This run uses the IHP SG13G2 PDK with a modified .lib file. The gates' delay, capacitance and power values were changed, so the results differ from those of the original IHP SG13G2. The other PDK files (.lef, .gds, wire RC) are unchanged.

<file path="src/rtl/simd_decode_stage.sv">
// rtl/simd_decode_stage.sv - SIMD decode stage with output register, one-entry skid and halt/flush control
module simd_decode_stage #(
    parameter int CNT_W = 8
) (
    input  logic             clk,
    input  logic             reset,
    input  logic             in_valid,
    input  logic [31:0]      in_instr,
    output logic             in_ready,
    input  logic             flush,
    output logic             out_valid,
    input  logic             out_ready,
    output logic [5:0]       out_opcode,
    output logic [4:0]       out_rd,
    output logic [4:0]       out_rs1,
    output logic [4:0]       out_rs2,
    output logic [1:0]       out_ew,
    output logic [3:0]       out_lane_en,
    output logic [31:0]      out_imm,
    output logic             out_use_imm,
    output logic             out_mem_rd,
    output logic             out_mem_wr,
    output logic             out_reg_wr,
    output logic             out_halt,
    output logic             out_illegal,
    output logic [CNT_W-1:0] illegal_cnt,
    output logic             halted
);

    typedef struct packed {
        logic [5:0]  opcode;
        logic [4:0]  rd;
        logic [4:0]  rs1;
        logic [4:0]  rs2;
        logic [1:0]  ew;
        logic [3:0]  lane_en;
        logic [31:0] imm;
        logic        use_imm;
        logic        mem_rd;
        logic        mem_wr;
        logic        reg_wr;
        logic        halt;
        logic        illegal;
    } bundle_t;

    bundle_t            w_dec;
    bundle_t            w_out_nxt;
    bundle_t            w_skid_nxt;
    bundle_t            r_out;
    bundle_t            r_skid;
    logic               r_out_valid;
    logic               r_skid_valid;
    logic               r_in_ready;
    logic               r_halted;
    logic [CNT_W-1:0]   r_illegal_cnt;
    logic               w_alu;
    logic               w_mem;
    logic               w_legal;
    logic               w_in_fire;
    logic               w_drain;
    logic               w_out_valid_nxt;
    logic               w_skid_valid_nxt;
    logic               w_halted_nxt;

    always_comb begin
        w_dec         = '0;
        w_alu         = 1'b0;
        w_mem         = 1'b0;
        w_legal       = 1'b1;
        w_dec.opcode  = in_instr[31:26];
        w_dec.rd      = in_instr[25:21];
        w_dec.rs1     = in_instr[20:16];
        w_dec.rs2     = in_instr[15:11];
        w_dec.ew      = in_instr[10:9];
        w_dec.imm     = {{16{in_instr[15]}}, in_instr[15:0]};
        case (in_instr[31:26])
            6'b000000: ;
            6'b000001, 6'b000010, 6'b000011,
            6'b000100, 6'b000101, 6'b000110: begin
                w_alu        = 1'b1;
                w_dec.reg_wr = 1'b1;
            end
            6'b001000: begin
                w_alu         = 1'b1;
                w_dec.reg_wr  = 1'b1;
                w_dec.use_imm = 1'b1;
            end
            6'b010000: begin
                w_mem         = 1'b1;
                w_dec.reg_wr  = 1'b1;
                w_dec.use_imm = 1'b1;
                w_dec.mem_rd  = 1'b1;
            end
            6'b010001: begin
                w_mem         = 1'b1;
                w_dec.use_imm = 1'b1;
                w_dec.mem_wr  = 1'b1;
            end
            6'b111111: w_dec.halt = 1'b1;
            default:   w_legal = 1'b0;
        endcase
        if (w_alu && in_instr[10:9] == 2'b11) begin
            w_legal = 1'b0;
        end
        if (w_alu || w_mem) begin
            case (in_instr[10:9])
                2'b00:   w_dec.lane_en = 4'b1111;
                2'b01:   w_dec.lane_en = 4'b0101;
                2'b10:   w_dec.lane_en = 4'b0001;
                default: w_dec.lane_en = 4'b0000;
            endcase
        end
        // Illegal words keep their register/immediate fields but carry no side effects
        if (!w_legal) begin
            w_dec.lane_en = 4'b0000;
            w_dec.use_imm = 1'b0;
            w_dec.mem_rd  = 1'b0;
            w_dec.mem_wr  = 1'b0;
            w_dec.reg_wr  = 1'b0;
            w_dec.halt    = 1'b0;
            w_dec.illegal = 1'b1;
        end
    end

    always_comb begin
        w_in_fire        = in_valid && r_in_ready && !flush;
        w_drain          = !r_out_valid || out_ready;
        w_out_nxt        = r_out;
        w_out_valid_nxt  = r_out_valid;
        w_skid_nxt       = r_skid;
        w_skid_valid_nxt = r_skid_valid;
        if (flush) begin
            w_out_valid_nxt  = 1'b0;
            w_skid_valid_nxt = 1'b0;
        end else if (w_drain) begin
            if (r_skid_valid) begin
                w_out_nxt        = r_skid;
                w_out_valid_nxt  = 1'b1;
                w_skid_valid_nxt = w_in_fire;
                if (w_in_fire) begin
                    w_skid_nxt = w_dec;
                end
            end else begin
                w_out_valid_nxt = w_in_fire;
                if (w_in_fire) begin
                    w_out_nxt = w_dec;
                end
            end
        end else if (w_in_fire) begin
            w_skid_nxt       = w_dec;
            w_skid_valid_nxt = 1'b1;
        end
        w_halted_nxt = r_halted || (w_in_fire && w_dec.halt);
    end

    always_ff @(posedge clk or posedge reset) begin
        if (reset) begin
            r_out         <= '0;
            r_skid        <= '0;
            r_out_valid   <= 1'b0;
            r_skid_valid  <= 1'b0;
            r_in_ready    <= 1'b0;
            r_halted      <= 1'b0;
            r_illegal_cnt <= '0;
        end else begin
            r_out         <= w_out_nxt;
            r_skid        <= w_skid_nxt;
            r_out_valid   <= w_out_valid_nxt;
            r_skid_valid  <= w_skid_valid_nxt;
            r_halted      <= w_halted_nxt;
            r_in_ready    <= !w_skid_valid_nxt && !w_halted_nxt && !flush;
            if (w_in_fire && w_dec.illegal && r_illegal_cnt != '1) begin
                r_illegal_cnt <= r_illegal_cnt + CNT_W'(1);
            end
        end
    end

    assign in_ready    = r_in_ready;
    assign out_valid   = r_out_valid;
    assign out_opcode  = r_out.opcode;
    assign out_rd      = r_out.rd;
    assign out_rs1     = r_out.rs1;
    assign out_rs2     = r_out.rs2;
    assign out_ew      = r_out.ew;
    assign out_lane_en = r_out.lane_en;
    assign out_imm     = r_out.imm;
    assign out_use_imm = r_out.use_imm;
    assign out_mem_rd  = r_out.mem_rd;
    assign out_mem_wr  = r_out.mem_wr;
    assign out_reg_wr  = r_out.reg_wr;
    assign out_halt    = r_out.halt;
    assign out_illegal = r_out.illegal;
    assign illegal_cnt = r_illegal_cnt;
    assign halted      = r_halted;

endmodule

</file>
<file path="config.mk">
export PLATFORM = ihp-sg13g2
export DESIGN_NAME = simd_decode_stage
export DESIGN_NICKNAME = d
export VERILOG_FILES = /design/src/rtl/simd_decode_stage.sv
export SDC_FILE = /design/constraint.sdc
export NUM_CORES = 1
export LEC_CHECK = 0
export BUFFER_PORTS_ARGS = -buffer_cell sg13g2_buf_2
export CORE_UTILIZATION = 40
export CTS_BUF_LIST = sg13g2_buf_16
export CTS_CLUSTER_SIZE = 5
export DETAILED_ROUTE_END_ITERATION = 6
export LIB_FILES = /design/modified/sg13g2_stdcell_typ_1p20V_25C.lib
export MAX_ROUTING_LAYER = Metal4
export PLACE_DENSITY = 0.66
export SLEW_MARGIN = 20
export SYNTH_ARGS = -nofsm -noshare
export SYNTH_HDL_FRONTEND = slang
export SYNTH_SLANG_ARGS = --single-unit
</file>
<file path="constraint.sdc">
create_clock -name clk -period 2.34 [get_ports clk]
set_clock_uncertainty 0.05 [all_clocks]
set_input_delay 0.468 -clock clk [delete_from_list [all_inputs] [get_ports clk]]
set_output_delay 0.468 -clock clk [all_outputs]
set_load 0.005 [all_outputs]
</file>
<file path="ihp-sg13g2_excerpts/config.mk">
# From ihp-sg13g2/config.mk (excerpt)
# A value set with ?= is a default, which the design's own settings replace.
export DONT_USE_CELLS += \
sg13g2_lgcp_1 \
sg13g2_sighold \
sg13g2_slgcp_1 \
sg13g2_dfrbp_2
export CORE_MARGIN ?= 17.5
export PLACE_DENSITY ?= 0.65
export MIN_ROUTING_LAYER    ?= Metal2
export MAX_ROUTING_LAYER    ?= Metal5
</file>
<file path="ihp-sg13g2_excerpts/tech.lef">
# From ihp-sg13g2/lef/sg13g2_tech.lef (excerpt)
LAYER Metal1
  TYPE ROUTING ;
  DIRECTION HORIZONTAL ;
  PITCH 0.42 ;
  WIDTH 0.16 ;
END Metal1
LAYER Metal2
  TYPE ROUTING ;
  DIRECTION VERTICAL ;
  PITCH 0.48 ;
  WIDTH 0.20 ;
END Metal2
LAYER Metal3
  TYPE ROUTING ;
  DIRECTION HORIZONTAL ;
  PITCH 0.42 ;
  WIDTH 0.20 ;
END Metal3
LAYER Metal4
  TYPE ROUTING ;
  DIRECTION VERTICAL ;
  PITCH 0.48 ;
  WIDTH 0.20 ;
END Metal4
LAYER Metal5
  TYPE ROUTING ;
  DIRECTION HORIZONTAL ;
  PITCH 0.42 ;
  WIDTH 0.20 ;
END Metal5
# From ihp-sg13g2/lef/sg13g2_stdcell.lef (excerpt)
SITE CoreSite
  CLASS CORE ;
  SIZE 0.48 BY 3.78 ;
END CoreSite
</file>
<file path="ihp-sg13g2_excerpts/setRC.tcl">
# From ihp-sg13g2/setRC.tcl (excerpt)
# kohm/um and pF/um, for estimates until the routed wires are extracted.
set_layer_rc -layer Metal2 -resistance 2.53519E-03 -capacitance 1.69121E-04
set_layer_rc -layer Metal3 -resistance 1.54329E-03 -capacitance 1.82832E-04
set_layer_rc -layer Metal4 -resistance 6.31424E-04 -capacitance 1.66454E-04
set_layer_rc -layer Metal5 -resistance 6.84051E-04 -capacitance 8.57431E-05
set_wire_rc -signal -resistance 2.07259E-03 -capacitance 1.73072E-04
set_wire_rc -clock -resistance 2.48603E-03 -capacitance 1.44812E-04
</file>
<file path="ihp-sg13g2_excerpts/modified/cells.lib">
/* modified .lib: these are not the original PDK's values */
/* An excerpt, not the whole library; the values are the modified ones that the flow read. It holds,
   for a selection of cell families, the type with the most total area after synthesis (run 1). Some
   cells of the worst setup path after layout (run 1) are included. Some of that path's arcs have
   their delay table, with only the index points near the path's slews and loads. Of an arc's
   conditions, only those that set its delay on the path are kept. Further tables are examples, with
   their first few index points only. Other cells, attributes and tables are omitted. */
/* /design/modified/sg13g2_stdcell_typ_1p20V_25C.lib (modified) */
library (sg13g2_stdcell_typ_1p20V_25C) {
  delay_model : table_lookup;
  capacitive_load_unit (1,pf);
  leakage_power_unit : "1pW";
  time_unit : "1ns";
  voltage_unit : "1V";
  nom_voltage : 1.2;
  power_lut_template (POWER_7x7ds1) {
    variable_1 : input_transition_time;
    variable_2 : total_output_net_capacitance;
  }
  lu_table_template (TIMING_DELAY_7x7ds1) {
    variable_1 : input_net_transition;
    variable_2 : total_output_net_capacitance;
  }
  power_lut_template (passive_POWER_7x1ds1) {
    variable_1 : input_transition_time;
  }
  cell (sg13g2_a21oi_1) {
    area : 9.072;
    cell_leakage_power : 114.477;
    pin (Y) {
      direction : "output";
      function : "!((A1*A2)+B1)";
    }
    pin (A1) {
      direction : "input";
      capacitance : 0.002381;
    }
    pin (A2) {
      direction : "input";
      capacitance : 0.0024091;
    }
    pin (B1) {
      direction : "input";
      capacitance : 0.00227385;
    }
  }
  cell (sg13g2_a221oi_1) {
    area : 14.5152;
    pin (Y) {
      direction : "output";
      function : "!((A1*A2)+(B1*B2)+C1)";
      timing () {
        related_pin : "A2";
        timing_sense : negative_unate;
        timing_type : combinational;
        when : "(A1 * B1 * !B2 * !C1)";
        cell_rise (TIMING_DELAY_7x7ds1) {
          index_1 ("0.0186, 0.0966");
          index_2 ("0.001, 0.0234");
          values ( \
            "0.12218, 0.327827", \
            "0.153355, 0.360297" \
          );
        }
      }
    }
    pin (A1) {
      direction : "input";
      capacitance : 0.00234357;
    }
    pin (A2) {
      direction : "input";
      capacitance : 0.00237195;
    }
    pin (B1) {
      direction : "input";
      capacitance : 0.00231038;
    }
    pin (B2) {
      direction : "input";
      capacitance : 0.00238627;
    }
    pin (C1) {
      direction : "input";
      capacitance : 0.00225616;
    }
  }
  cell (sg13g2_and2_1) {
    area : 9.072;
    cell_leakage_power : 145.867;
    pin (X) {
      direction : "output";
      function : "(A*B)";
      timing () {
        related_pin : "A";
        timing_sense : positive_unate;
        timing_type : combinational;
        cell_rise (TIMING_DELAY_7x7ds1) {
          index_1 ("0.0186, 0.0966, 0.174");
          index_2 ("0.001, 0.0234");
          values ( \
            "0.0636456, 0.129679", \
            "0.0945477, 0.161515", \
            "0.114827, 0.182587" \
          );
        }
      }
    }
    pin (A) {
      direction : "input";
      capacitance : 0.00205947;
    }
    pin (B) {
      direction : "input";
      capacitance : 0.00205426;
    }
  }
  cell (sg13g2_buf_1) {
    area : 7.2576;
    cell_leakage_power : 81.6346;
    pin (X) {
      direction : "output";
      function : "A";
    }
    pin (A) {
      direction : "input";
      capacitance : 0.00167491;
    }
  }
  cell (sg13g2_buf_2) {
    area : 9.072;
    pin (X) {
      direction : "output";
      function : "A";
      timing () {
        related_pin : "A";
        timing_sense : positive_unate;
        timing_type : combinational;
        cell_rise (TIMING_DELAY_7x7ds1) {
          index_1 ("0.0186, 0.0966");
          index_2 ("0.001, 0.0468, 0.078");
          values ( \
            "0.0599931, 0.135036, 0.181865", \
            "0.100054, 0.176254, 0.223031" \
          );
        }
      }
    }
    pin (A) {
      direction : "input";
      capacitance : 0.00193825;
    }
  }
  cell (sg13g2_dfrbpq_1) {
    area : 48.9888;
    cell_leakage_power : 444.149;
    pin (Q) {
      direction : "output";
      function : "IQ";
      timing () {
        related_pin : "CLK";
        timing_sense : non_unate;
        timing_type : rising_edge;
        cell_rise (TIMING_DELAY_7x7ds1) {
          index_1 ("0.0186, 0.0966");
          index_2 ("0.001, 0.0234, 0.039");
          values ( \
            "0.15006, 0.212694, 0.254277", \
            "0.186128, 0.249314, 0.291009" \
          );
        }
      }
    }
    pin (CLK) {
      direction : "input";
      capacitance : 0.00202187;
      internal_power () {
        rise_power (passive_POWER_7x1ds1) {
          index_1 ("0.0186, 0.0966, 0.174");
          values ( \
            "0.00596527, 0.00575667, 0.00577093" \
          );
        }
      }
    }
    pin (D) {
      direction : "input";
      capacitance : 0.00103632;
    }
    pin (RESET_B) {
      direction : "input";
      capacitance : 0.00371326;
    }
    ff (IQ,IQN) {
      clear : "RESET_B'";
      clocked_on : "CLK";
      next_state : "D";
    }
  }
  cell (sg13g2_inv_1) {
    area : 5.4432;
    cell_leakage_power : 47.2524;
    pin (Y) {
      direction : "output";
      function : "!(A)";
      timing () {
        related_pin : "A";
        timing_sense : negative_unate;
        timing_type : combinational;
        cell_rise (TIMING_DELAY_7x7ds1) {
          index_1 ("0.0186, 0.0966");
          index_2 ("0.001, 0.0234");
          values ( \
            "0.0222099, 0.0916887", \
            "0.0430201, 0.137569" \
          );
        }
      }
    }
    pin (A) {
      direction : "input";
      capacitance : 0.00212191;
    }
  }
  cell (sg13g2_mux2_1) {
    area : 18.144;
    cell_leakage_power : 270.973;
    pin (X) {
      direction : "output";
      function : "(!S*A0)+(S*A1)";
      timing () {
        related_pin : "A0";
        timing_sense : positive_unate;
        timing_type : combinational;
        cell_rise (TIMING_DELAY_7x7ds1) {
          index_1 ("0.0186, 0.0966");
          index_2 ("0.001, 0.0234");
          values ( \
            "0.0948702, 0.179673", \
            "0.137516, 0.222718" \
          );
        }
      }
      internal_power () {
        related_pin : "S";
        rise_power (POWER_7x7ds1) {
          index_1 ("0.0186, 0.0966, 0.174");
          index_2 ("0.001, 0.0234, 0.039");
          values ( \
            "0.0056276, 0.00586357, 0.00588062", \
            "0.00557097, 0.00579497, 0.00583118", \
            "0.00555162, 0.00573173, 0.00576992" \
          );
        }
      }
    }
    pin (A0) {
      direction : "input";
      capacitance : 0.00219663;
    }
    pin (A1) {
      direction : "input";
      capacitance : 0.00227884;
    }
    pin (S) {
      direction : "input";
      capacitance : 0.00398974;
    }
  }
  cell (sg13g2_nand2_1) {
    area : 7.2576;
    cell_leakage_power : 73.121;
    pin (Y) {
      direction : "output";
      function : "!(A*B)";
    }
    pin (A) {
      direction : "input";
      capacitance : 0.00291479;
    }
    pin (B) {
      direction : "input";
      capacitance : 0.0030079;
    }
  }
  cell (sg13g2_nand3_1) {
    area : 9.072;
    pin (Y) {
      direction : "output";
      function : "!(A*B*C)";
      timing () {
        related_pin : "C";
        timing_sense : negative_unate;
        timing_type : combinational;
        cell_fall (TIMING_DELAY_7x7ds1) {
          index_1 ("0.0966, 0.174");
          index_2 ("0.0234, 0.039, 0.0648");
          values ( \
            "0.172298, 0.244237, 0.362769", \
            "0.192641, 0.265528, 0.384324" \
          );
        }
      }
    }
    pin (A) {
      direction : "input";
      capacitance : 0.00290857;
    }
    pin (B) {
      direction : "input";
      capacitance : 0.00303958;
    }
    pin (C) {
      direction : "input";
      capacitance : 0.00300896;
    }
  }
  cell (sg13g2_nor2_2) {
    area : 10.8864;
    pin (Y) {
      direction : "output";
      function : "!(A+B)";
      timing () {
        related_pin : "A";
        timing_sense : negative_unate;
        timing_type : combinational;
        cell_fall (TIMING_DELAY_7x7ds1) {
          index_1 ("0.0966, 0.174");
          index_2 ("0.001, 0.0234");
          values ( \
            "0.0606235, 0.114038", \
            "0.0782302, 0.148537" \
          );
        }
      }
    }
    pin (A) {
      direction : "input";
      capacitance : 0.00394626;
    }
    pin (B) {
      direction : "input";
      capacitance : 0.00381094;
    }
  }
  cell (sg13g2_nor2b_1) {
    area : 9.072;
    cell_leakage_power : 97.6935;
    pin (Y) {
      direction : "output";
      function : "!(A+!B_N)";
    }
    pin (A) {
      direction : "input";
      capacitance : 0.00198797;
    }
    pin (B_N) {
      direction : "input";
      capacitance : 0.00154083;
    }
  }
  cell (sg13g2_o21ai_1) {
    area : 9.072;
    cell_leakage_power : 100.046;
    pin (Y) {
      direction : "output";
      function : "!((A1+A2)*B1)";
      timing () {
        related_pin : "A1";
        timing_sense : negative_unate;
        timing_type : combinational;
        cell_rise (TIMING_DELAY_7x7ds1) {
          index_1 ("0.0186, 0.0966");
          index_2 ("0.001, 0.0234, 0.039");
          values ( \
            "0.0594889, 0.199028, 0.294576", \
            "0.08486, 0.227868, 0.323668" \
          );
        }
      }
      internal_power () {
        related_pin : "B1";
        rise_power (POWER_7x7ds1) {
          index_1 ("0.0186, 0.0966");
          index_2 ("0.001, 0.0234, 0.039");
          values ( \
            "0.000949377, 0.00123727, 0.001233", \
            "0.000863401, 0.00110496, 0.00112681" \
          );
        }
      }
    }
    pin (A1) {
      direction : "input";
      capacitance : 0.00293325;
    }
    pin (A2) {
      direction : "input";
      capacitance : 0.00290632;
    }
    pin (B1) {
      direction : "input";
      capacitance : 0.00279238;
    }
  }
  cell (sg13g2_or3_1) {
    area : 12.7008;
    cell_leakage_power : 151.185;
    pin (X) {
      direction : "output";
      function : "(A+B+C)";
      timing () {
        related_pin : "A";
        timing_sense : positive_unate;
        timing_type : combinational;
        cell_rise (TIMING_DELAY_7x7ds1) {
          index_1 ("0.0186, 0.0966, 0.174");
          index_2 ("0.001, 0.0234, 0.039");
          values ( \
            "0.0716576, 0.146739, 0.195257", \
            "0.117041, 0.192559, 0.241033", \
            "0.147895, 0.224626, 0.273058" \
          );
        }
      }
    }
    pin (A) {
      direction : "input";
      capacitance : 0.00259423;
    }
    pin (B) {
      direction : "input";
      capacitance : 0.00252763;
    }
    pin (C) {
      direction : "input";
      capacitance : 0.00240308;
    }
  }
  cell (sg13g2_xor2_1) {
    area : 14.5152;
    cell_leakage_power : 214.388;
    pin (X) {
      direction : "output";
      function : "(A^B)";
      timing () {
        related_pin : "B";
        timing_sense : positive_unate;
        timing_type : combinational;
        when : "!A";
        cell_rise (TIMING_DELAY_7x7ds1) {
          index_1 ("0.0186, 0.0966, 0.174");
          index_2 ("0.001, 0.0234");
          values ( \
            "0.089082, 0.241983", \
            "0.126349, 0.281835", \
            "0.151687, 0.307263" \
          );
        }
      }
    }
    pin (A) {
      direction : "input";
      capacitance : 0.00419405;
    }
    pin (B) {
      direction : "input";
      capacitance : 0.003749;
    }
  }
}
</file>
# results with the modified .lib
# Word level (Yosys, flattened, before mapping)
# Cells that the tools add are included.
# W data, S select, Z words.
totals:
  ff_bits: 142
  latchBits: 0
  ram_bits: 0
  romBits: 0
  in_bits: 37
  output_inout_bits: 76
  elab_cells: 99
  memories: 0
classes:
  addsub: 1
  mul: 0
  div_mod_pow: 0
  magnitude_cmp: 0
  n_eq_ne: 15
  shift: 0
  n_mux: 25
  bitwise_logic: 1
  n_reduce_logical: 26
ops:
  columns: ["cell", "count"]
  rows:
  - ["$mux W65", 5]
  - ["$eq A6 B3 Y1 const B", 3]
  - ["$mux W1", 16]
  - ["$eq A6 B2 Y1 const B", 2]
  - ["$eq A6 B5 Y1 const B", 2]
  - ["$pmux W4 S3", 1]
  - ["$reduce_or A11 Y1", 1]
  - ["$add A8 B1 Y8 const B", 1]
  - ["$logic_and A1 B1 Y1", 8]
  - ["$mux W4", 2]
  - ["$ne A8 B8 Y1 const B", 1]
  - ["$reduce_or A8 Y1", 1]
  - ["$reduce_or A7 Y1", 1]
  - ["$eq A6 B1 Y1 const B", 1]
  - ["$eq A6 B4 Y1 const B", 1]
  - ["$eq A6 B6 Y1 const B", 1]
  - ["$logic_not A6 Y1", 1]
  - ["$mux W6", 1]
  - ["$eq A2 B2 Y1 const B", 2]
  - ["$logic_not A1 Y1", 4]
  - ["$reduce_bool A2 Y1", 2]
  - ["$logic_or A1 B1 Y1", 3]
  - ["$reduce_and A3 Y1", 1]
  - ["$reduce_or A3 Y1", 1]
  - ["other kinds (6)", 6]

# Logic depth before layout (Yosys ltp)
# Gate-level depths: netlist (run 1).
depth:
  word_depth: 11
  ltp_mapped: 7
  mapped_depth_nobuf: 5

# Least setup slack after synthesis (run 1)
# No wires, ideal clock.
synth_path:
  path_type: "in2reg"
  from: "in in_instr[27]"
  to: "reg r_illegal_cnt[5], in the netlist illegal_cnt[5]"
  setup_time_ns: 0.119
  t_arrival_ns: 1.160
  path_slack_ns: 1.011
  path_stages: 7
  path_cell_list: "buf_8 nor2_2 a221oi_1 nand3_1 buf_8 a21oi_2 mux2_1"
synth_via:
  elab_chain_len: 8
  elab_cells_between_ends: 20
  classes_between: "10 x eq/ne; 4 x mux; 6 x reduce/logical"
synth_rtl:
  columns: ["item", "line", "text"]
  rows:
  - ["from (decl)", "8", "input logic [31:0] in_instr,"]
  - ["$eq A6 B4 Y1 (tied with other cells)", "76", "case (in_instr[31:26])"]
  - ["$reduce_or A7 Y1 (no source line)", null, null]
  - ["$mux W1", "76", null]
  - ["$logic_and A1 B1 Y1", "102", "if (w_alu && in_instr[10:9] == 2'b11) begin"]
  - ["$mux W1 (*)", "102", null]
  - ["$mux W6 (*)", "114", "if (!w_legal) begin"]
  - ["$logic_and A1 B1 Y1 (*) (2 in series)", "172", "if (w_in_fire && w_dec.illegal && r_illegal_cnt != '1) begin"]
  - ["to (signal assigned)", "173", "r_illegal_cnt <= r_illegal_cnt + CNT_W'(1);"]
  - ["to (decl)", "55", "logic [CNT_W-1:0] r_illegal_cnt;"]
# Every way passes the cells marked *; elsewhere a longest branch is shown, timed or not.
# A chain may end at the register's enable or synchronous reset.

# Worst setup path after layout (run 1)
layout_path:
  from: "in in_instr[27]"
  to: "reg r_illegal_cnt[1], in the netlist illegal_cnt[1]"
# The elaborated chain is that of the path after synthesis.

# Cells and area after synthesis (run 1), for the excerpt's cell types
synth_cell_usage:
  columns: ["cell_type", "count", "total_area_um2"]
  rows:
  - ["dfrbpq_1", 94, 4604.9]
  - ["mux2_1", 34, 616.9]
  - ["o21ai_1", 52, 471.7]
  - ["a21oi_1", 46, 417.3]
  - ["nand2_1", 50, 362.9]
  - ["nor2b_1", 32, 290.3]
  - ["buf_1", 38, 275.8]
  - ["xor2_1", 4, 58.1]
  - ["and2_1", 6, 54.4]
  - ["nand3_1", 6, 54.4]
  - ["buf_2", 5, 45.4]
  - ["or3_1", 3, 38.1]
  - ["inv_1", 6, 32.7]
  - ["a221oi_1", 2, 29.0]
  - ["nor2_2", 2, 21.8]
  - ["other types (21)", 68, 919.8]
  - ["all cells", 448, 8293.5]

# Worst setup path after layout (run 1), arc by arc
# Loads are pin plus wire capacitance. Wire resistance can move a delay away from a plain table lookup.
layout_path_start:
  path_type: "in2reg"
  port_arrival_ns: 0.4680
layout_path_arcs:
  columns: ["cell_type", "pins", "edge_in_out", "wire_delay_in_ns", "input_slew_ns", "fanout", "load_pF", "arc_delay_ns", "out_arrival_ns"]
  rows:
  - ["buf_2", "A -> X", "rise -> rise", 0.0000, 0.0000, 5, 0.0163, 0.0754, 0.5434]
  - ["buf_1", "A -> X", "rise -> rise", 0.0001, 0.0458, 8, 0.0292, 0.1532, 0.6968]
  - ["nor2_2", "A -> Y", "rise -> fall", 0.0001, 0.1334, 2, 0.0070, 0.0856, 0.7824]
  - ["a221oi_1", "A2 -> Y", "fall -> rise", 0.0001, 0.0528, 1, 0.0048, 0.1713, 0.9538]
  - ["nand3_1", "C -> Y", "rise -> fall", 0.0000, 0.1334, 6, 0.0296, 0.2101, 1.1639]
  - ["buf_1", "A -> X", "fall -> fall", 0.0008, 0.2005, 5, 0.0197, 0.1702, 1.3349]
  - ["a21oi_1", "A1 -> Y", "fall -> rise", 0.0002, 0.0775, 1, 0.0063, 0.1019, 1.4370]
  - ["xor2_1", "B -> X", "rise -> rise", 0.0001, 0.0843, 1, 0.0026, 0.1313, 1.5684]
layout_capture:
  t_arrival_ns: 1.5684
  required_ns: 2.3706
  path_slack_ns: 0.8022

# results with the modified .lib
==> results of run 1 <==
[kinds of logic after synthesis]
| family | Yosys count |
|---|---|
| flops | 94 |
| buf+inv | 61 |
| mux | 35 |
| xor+xnor | 4 |
| simple gates | 143 |
| compound gates | 111 |
[worst max-delay path, cell delays in order]
cell	delay, ps
buf_2	80
buf_1	150
nor2_2	90
a221oi_1	170
nand3_1	210
buf_1	170
a21oi_1	100
xor2_1	130
[synthesized netlist by cell type, types with 6 or more instances]
cell type  number
buf_8           9
and2_1          6
nand2_1        50
o21ai_1        52
mux2_1         34
nor2b_1        32
dfrbpq_1       94
a21o_1          6
nor2_1          9
buf_1          38
nand2b_1        6
a21oi_1        46
inv_1           6
nand3_1         6
[cells in the final DEF, fill, tap and decap left out, drive strengths merged, types with 7 or more instances in the layout]
cell type  count
nand2b         7
nor2b         33
o21ai         52
nor2          11
inv            8
buf          188
mux2          35
nand2         50
a21oi         49
dfrbpq        94
[layer usage]
layer	vias up	global-route usage [%]	wire (µm)
Metal1	1868	-	-
Metal4	0	0	173
Metal2	1556	16.34	8332
Metal5	-	-	0
Metal3	29	10.49	6900
[how the worst max path moves through the flow]
stage	start	end	slack, ps	depth (start not counted)
2_1_floorplan	reset	halted$_DFF_PP0_	340	1
3_3_place_gp	in_instr[27]	illegal_cnt[3]$_DFFE_PP0P_	660	8
3_5_place_dp	in_instr[31]	illegal_cnt[1]$_DFFE_PP0P_	590	8
4_1_cts	in_instr[31]	illegal_cnt[1]$_DFFE_PP0P_	810	8
5_1_grt	in_instr[26]	illegal_cnt[0]$_DFFE_PP0P_	710	8
6_report	in_instr[27]	illegal_cnt[1]$_DFFE_PP0P_	800	8
[where the power goes]
group	total, mW	internal, mW	switching (mW)
Clock	1.23	0.849	0.378
Combinational	0.0852	0.0315	0.0537
Sequential	1.17	1.17	0
[final cells by class]
cell class,instances,area [µm²]
fill,1143,10160
clock buffer,17,771.1
multi-input combinational,293,3048
inverter,6,32.66
sequential,94,4605
clock inverter,2,10.89
timing repair buffer,171,1448
[sequential cells by signal (all words and copies together) (netlist names), 3 cells and up]
signal / count
illegal_cnt: 8
out_imm: 11
out_lane_en: 3
out_opcode: 6
out_rd: 5
out_rs1: 5
out_rs2: 4
r_skid: 41
==> results.tsv, run 1 <==
metric	value	unit
hold_start	out_imm[2]$_DFFE_PP0P_	
synth_area	0.008294	mm²
clk_pin_slew	20	ps
holdPathEnd	out_imm[2]$_DFFE_PP0P_	
crit_required	2370	ps
synth_top_area_share	55.52	%
post_dp_cell_area	0.009134	mm²
finalCoreUtilization	49.40	%
post-route-period-util	65.72	%
rrSetupSlack	900	ps
cts.sink_count	94	
start_kind	primary input	
synth_compound_area_share	12.78	%
die_w	179.0	µm
dp_cells	564	
fmax	650.3	MHz
cts_tree	done	
cap_violations	0	
power_density	250.3	mW/mm²
fin_tns_setup	0	ps
cts_resized	0	
hold_depth	2	
relSlewSlack	87.74	%
finalHoldViolations	0	
synth.area.top_cells	dfrbpq_1 (56%), mux2_1 (7.4%), o21ai_1 (5.7%)	
path_class	in -> reg	
wl	15.41	mm
period_minus_slack	1538	ps
syn_nets	485	
rows	37	
endpoint_kind	flip-flop	
ir_drop	4390	µV
hold_ws	200.7	ps
reg2regPathDepth	8	
top_level_ports	113	
firstDrtPassIters	4	
dp_slack	587.9	ps
areaGrowthSynthToFinish	19.56	%
tap_cells	0	
cts_root_buffer	buf_16	
globalRouteTotalUtil	9.074	%
core_area	0.02007	mm²
ys.flop_type	dfrbpq_1	
avgViaCountPerCell	5.923	
clk_latency	200	ps
grt_overflow	0	
drive_above_1_share	24.19	%
violations	max-fanout violations	
ctsHtreeMaxLevel	4	
drc	0	
antenna_found_initial	0	
cts_hold_buf	0	
rsz0062_at_grt	false	
cp_max_fo	8	
post_drt_wl_per_cell	26.43	µm
drt_iter0_markers	190	
hold_path.class	reg -> reg	
drv_fanout	1	
postSynthAreaPerCell	18.51	µm²
fin_total_pwr	2.482	mW
portBuffers	112	
synth_xor_area_share	0.7001	%
grt_pass1_wl	23.99	mm
ys_ff_latch	94	
status	complete, but fails checks	
report.final.slew_viol_count	0	
setup_slack	802.2	ps
final_antenna_net_count	0	
stdcell_area	0.009916	mm²
diodes	0	
p_leak	502.5	nW
synth.mux.area_fraction	7.679	%
yosys.area_share.simple	15.60	%
synth.largest_area_cell	dfrbpq_1	
worst_pin_slew	307.5	ps
synth_comb_area_leader	simple AND/OR/NAND/NOR gates	
fp.dieH	179.0	µm
place_hpwl	12.26	mm
finalNetCount	620	
clockBufferDepth	2	
worstPathArrival	1570	ps
die-area	0.03204	mm²
globalplace.congestion	0.6327	
grt_max_degree	17	
vias	3453	
initial_core_util	41.32	%
ys_warn_count	1	
r2r-end	out_imm[0]$_DFFE_PP0P_	
syn_inst	448	
seq_area_frac_synth	55.52	%
synth_cell_types	36	
regToRegStartpoint	r_skid_valid$_DFF_PP0_	
cts_setup_buffers	0	
grt_pass1_vias	3641	
cts_made_buffers	17	
final_cell_count_no_fill	583	
setup_violations	0	
Power figures use the tool's default switching activity.
==> inputs of run 2 (changes only) <==
--- a/config.mk
+++ b/config.mk
@@ -5,6 +5,7 @@
 export SDC_FILE = /design/constraint.sdc
 export NUM_CORES = 1
 export LEC_CHECK = 0
+export ABC_AREA = 1
 export BUFFER_PORTS_ARGS = -buffer_cell sg13g2_buf_2
 export CORE_UTILIZATION = 40
 export CTS_BUF_LIST = sg13g2_buf_16
@@ -12,7 +13,7 @@
 export DETAILED_ROUTE_END_ITERATION = 6
 export LIB_FILES = /design/modified/sg13g2_stdcell_typ_1p20V_25C.lib
 export MAX_ROUTING_LAYER = Metal4
-export PLACE_DENSITY = 0.66
+export PLACE_DENSITY = 0.68
 export SLEW_MARGIN = 20
 export SYNTH_ARGS = -nofsm -noshare
 export SYNTH_HDL_FRONTEND = slang
==> constraint.sdc (replaced) <==
create_clock -name clk -period 1.3 [get_ports clk]
set_clock_uncertainty 0.05 [all_clocks]
set_input_delay 0.26 -clock clk [delete_from_list [all_inputs] [get_ports clk]]
set_output_delay 0.26 -clock clk [all_outputs]
set_load 0.005 [all_outputs]
# results with the modified .lib
==> results.tsv, run 2 <==
metric	value	unit
die-area	0.03173	mm²
sw_frac_of_total	22.63	%
fillCellCount	1131	
hold_path.class	in -> reg	
largest_reg_flops	41	
drv_fanout	1	
synth_top_area_share	56.19	%
diodes	0	
grt_overflow	0	
ys.flop_type	dfrbpq_1	
finalHoldViolations	0	
post-route-period-util	86.80	%
rsz0062_at_grt	false	
wl	15.67	mm
yosysMostFrequentCell	nand2_1	
drt_iter0_markers	163	
globalplace.congestion	0.6133	
p_sw	1.302	mW
top_level_ports	113	
cts_tree	done	
fmax	886.2	MHz
crit_required	1340	ps
endpoint_kind	flip-flop	
ctsHtreeMaxLevel	4	
dp_slack	62.48	ps
final_cell_mix	buf_2 (118), nand2_1 (113), dfrbpq_1 (94), o21ai_1 (88), inv_1 (56)	
cp_max_fo	7	
avgViaCountPerCell	5.581	
globalRouteTotalUtil	9.541	%
portBuffers	112	
core_area	0.01994	mm²
synth_cell_types	25	
cts_resized	0	
cts.sink_count	94	
synth.largest_area_cell	dfrbpq_1	
largest-register	r_skid	
drc	0	
syn_nets	527	
fp.dieH	178.1	µm
pwr-share-clk	38.5	%
ys_ff_latch	94	
finalNetCount	674	
period_minus_slack	1128	ps
cts_setup_buffers	0	
die_w	178.1	µm
synth_area	0.008196	mm²
relSlewSlack	91.37	%
grt_pass1_wl	24.90	mm
synthTopCellsByCount	nand2_1 (113), dfrbpq_1 (94), o21ai_1 (88)	
syn_inst	490	
p_leak	492.9	nW
cts_made_buffers	17	
power_density	572.4	mW/mm²
initial_core_util	41.10	%
cts_root_buffer	buf_16	
layout_commonest_cell	buf_2	
areaGrowthSynthToFinish	22.71	%
seq_area_frac_synth	56.19	%
synth.area.top_cells	dfrbpq_1 (56%), nand2_1 (10%), o21ai_1 (9.7%)	
clockBufferDepth	2	
fin_tns_setup	0	ps
grt_max_degree	17	
post_drt_wl_per_cell	24.59	µm
cellInternalPower	4.453	mW
setup_violations	0	
violations	max-fanout violations	
start_kind	flip-flop	
place_hpwl	12.41	mm
cts_hold_buf	0	
hold_ws	156.7	ps
antenna_found_initial	0	
grt_pass1_vias	3768	
cap_violations	0	
report.final.slew_viol_count	0	
fin_total_pwr	5.756	mW
worst_pin_slew	216.4	ps
setup_slack	171.6	ps
clk_latency	200	ps
path_class	reg -> reg	
pwr-share-seq	47.0	%
finalCoreUtilization	50.44	%
ys_warn_count	1	
vias	3555	
combPwrFrac	14.5	%
tap_cells	0	
drive_above_1_share	25.90	%
status	complete, but fails checks	
ir_drop	6290	µV
postSynthAreaPerCell	16.73	µm²
clk_pin_slew	30	ps
firstDrtPassIters	4	
worstPathArrival	1170	ps
final_antenna_net_count	0	
rows	37	
[run 2: stage by stage]
stage,instances,cell area [µm²]
2_1_floorplan,490,8197
3_3_place_gp,618,9275
3_5_place_dp,618,9275
4_1_cts,637,10060
5_1_grt,637,10060
6_report,637,10060
[run 2: cell families after synthesis]
kind of cell	count (synthesis)	share of synthesized area, %
AOI/OAI and AO/OA	90	10.01
xor gates and xnor gates	6	1.063
buffers and inverters	105	9.010
DFF	94	56.19
muxes	34	7.527
and+or+nand+nor	161	16.21
[run 2: final timing paths]
| check | start | end | slack [ps] | cells after the start |
|---|---|---|---|---|
| setup / recovery | in_ready$_DFF_PP0_ | out_imm[30]$_DFFE_PP0P_ | 170 | 6 |
| hold / removal | flush | in_ready$_DFF_PP0_ | 160 | 2 |
| setup reg to reg | in_ready$_DFF_PP0_ | out_imm[30]$_DFFE_PP0P_ | 170 | 6 |
| hold reg to reg | r_skid[63]$_DFFE_PP0P_ | r_skid[63]$_DFFE_PP0P_ | 210 | 2 |
| max in group asynchronous | reset | r_skid[54]$_DFFE_PP0P_ | 520 | 4 |
| min in group asynchronous | reset | in_ready$_DFF_PP0_ | 260 | 2 |
[run 2: worst max-delay path, cell delays in order (launching register included)]
cell      delay (ps)
dfrbpq_1         200
inv_1             80
o21ai_1          110
nand2b_2         110
buf_2            150
buf_2            140
mux2_1           180
[run 2: area by class of cell]
| class | instances | area [µm²] | share of cell area [%] |
|---|---|---|---|
| Multi-Input combinational cell | 291 | 2852 | 28.36 |
| Timing Repair Buffer | 173 | 1470 | 14.61 |
| Clock buffer | 17 | 771.1 | 7.667 |
| Clock inverter | 2 | 10.89 | 0.1082 |
| Inverter | 60 | 348.4 | 3.464 |
| Sequential cell | 94 | 4605 | 45.79 |
[run 2: power by group through the flow]
stage	clock network, mW	logic, mW	registers [mW]
CTS	2.25	0.857	2.72
finish	2.21	0.834	2.71
detailed placement	0	0.848	2.73
global placement	0	0.818	2.71
global route	2.36	0.948	2.76
floorplan	0	0.417	2.69
[run 2: per-layer routing]
layer	routed length (µm)	share of wire (%)	global-route usage, %
Metal4	200	1.3	0.08567
Metal2	8722	56	18.06
Metal3	6742	43	10.27
Metal5	0	0	-
==> inputs of run 3 (changes only) <==
--- a/config.mk
+++ b/config.mk
@@ -7,13 +7,13 @@
 export LEC_CHECK = 0
 export ABC_AREA = 1
 export BUFFER_PORTS_ARGS = -buffer_cell sg13g2_buf_2
-export CORE_UTILIZATION = 40
+export CORE_UTILIZATION = 49
 export CTS_BUF_LIST = sg13g2_buf_16
 export CTS_CLUSTER_SIZE = 5
 export DETAILED_ROUTE_END_ITERATION = 6
 export LIB_FILES = /design/modified/sg13g2_stdcell_typ_1p20V_25C.lib
 export MAX_ROUTING_LAYER = Metal4
-export PLACE_DENSITY = 0.68
+export PLACE_DENSITY = 0.81
 export SLEW_MARGIN = 20
 export SYNTH_ARGS = -nofsm -noshare
 export SYNTH_HDL_FRONTEND = slang
# results with the modified .lib
==> results.tsv, run 3 (synthesis gave the netlist of run 2 again) <==
metric	value	unit
worstPathArrival	1130	ps
fillCellCount	803	
antenna_found_initial	0	
fp.dieH	164.3	µm
wl	15.41	mm
crit_required	1340	ps
post_drt_wl_per_cell	24.19	µm
start_kind	flip-flop	
firstDrtPassIters	4	
violations	max-fanout violations	
clk_pin_slew	20	ps
clk_latency	200	ps
die-area	0.02700	mm²
slowest_delay	180	ps
cts_made_buffers	17	
cts.sink_count	94	
grt_max_degree	17	
grt_overflow	0	
cts_hold_buf	0	
stdcell_area	0.01006	mm²
rows	33	
avgViaCountPerCell	5.634	
final_cell_mix	buf_2 (118), nand2_1 (113), dfrbpq_1 (94), o21ai_1 (88), inv_1 (56)	
worst_pin_slew	209.5	ps
top_layer_used	Metal4	
finalCoreUtilization	62.68	%
cts_setup_buffers	0	
fmax	913.2	MHz
hold_path.class	in -> reg	
drv_fanout	1	
final_antenna_net_count	0	
globalplace.congestion	0.6293	
crit_top_cell	buf_1	
fin_tns_setup	0	ps
finalHoldViolations	0	
wl_metal2	8.568	mm
cts_resized	0	
vias	3589	
top_level_ports	113	
place_hpwl	12.56	mm
ir_drop	6087	µV
grt_pass1_vias	3765	
relSlewSlack	91.64	%
largest_reg_flops	41	
rsz0062_at_grt	false	
wl_metal3	6.436	mm
path_class	reg -> reg	
areaGrowthSynthToFinish	22.71	%
p_leak	329.4	nW
grt_pass1_wl	24.31	mm
layout_commonest_cell	buf_2	
hold_ws	162.9	ps
setup_violations	0	
diodes	0	
path_cells	buf_1 -> buf_1 -> buf_1 -> o21ai_1 -> mux2_1	
largest-register	r_skid	
ctsHtreeMaxLevel	4	
die_w	164.3	µm
report.final.slew_viol_count	0	
initial_core_util	51.07	%
wl_metal4	408	µm
drive_above_1_share	25.90	%
setup_slack	205.0	ps
cp_max_fo	8	
cts_tree	done	
cap_violations	0	
globalRouteTotalUtil	10.89	%
dp_slack	80.92	ps
post-route-period-util	84.23	%
power_density	572.0	mW/mm²
post_dp_cell_area	0.009275	mm²
endpoint_kind	flip-flop	
status	complete, but fails checks	
drc	0	
tap_cells	0	
finalNetCount	674	
crit_path_top_delay_cell	dfrbpq_1	
cts_root_buffer	buf_16	
drt_iter0_markers	189	
core_area	0.01605	mm²
period_minus_slack	1095	ps
clockBufferDepth	2	
portBuffers	112	
-- run 3: cell counts in the layout (fill, tap and decap cells not counted) --
No cell type changed its count.
-- run 3: per-layer routing --
metal	GRT usage [%]	vias up
Metal1	-	1909
Metal2	20.44	1596
Metal3	11.76	84
Metal4	0.2204	0
Metal5	-	-
-- run 3: layout make-up --
cell class	instances	area [µm²]	share of cell area (%)
clock buffer	17	771.1	7.667
clock inverter	2	10.89	0.1082
inverter	60	348.4	3.464
multi-input combinational	291	2852	28.36
sequential	94	4605	45.79
timing repair buffer	173	1470	14.61
-- run 3: power by group --
part	switching [mW]	internal, mW	total, mW
Sequential	0.201	2.51	2.71
Clock	0.677	1.53	2.21
Combinational	0.421	0.420	0.841
Total	1.30	4.45	5.75
-- run 3: path summary, 6_finish.rpt --
path,cells past startpoint,slack [ps],from,end
min in group asynchronous,3,370,reset,out_rs1[3]$_DFFE_PP0P_
hold reg to reg,2,210,r_skid[63]$_DFFE_PP0P_,r_skid[63]$_DFFE_PP0P_
max in group asynchronous,4,490,reset,r_skid[62]$_DFFE_PP0P_
setup / recovery,5,200,r_skid_valid$_DFF_PP0_,out_imm[0]$_DFFE_PP0P_
setup reg to reg,5,200,r_skid_valid$_DFF_PP0_,out_imm[0]$_DFFE_PP0P_
hold / removal,2,160,flush,in_ready$_DFF_PP0_
-- run 3: through the flow --
stage	power (mW)	instances
final	5.753	637
after global routing	6.044	637
after CTS	5.809	637
after detailed placement	3.579	618
after global placement	3.518	618
after floorplan	3.103	490
-- run 3: worst max-delay path: cells and delay by family (launching register included) --
family                 cells  cell delay (ps)
AO/OA/AOI/OAI              1               80
multiplexers               1              140
buffers and inverters      3              520
flip-flops                 1              180
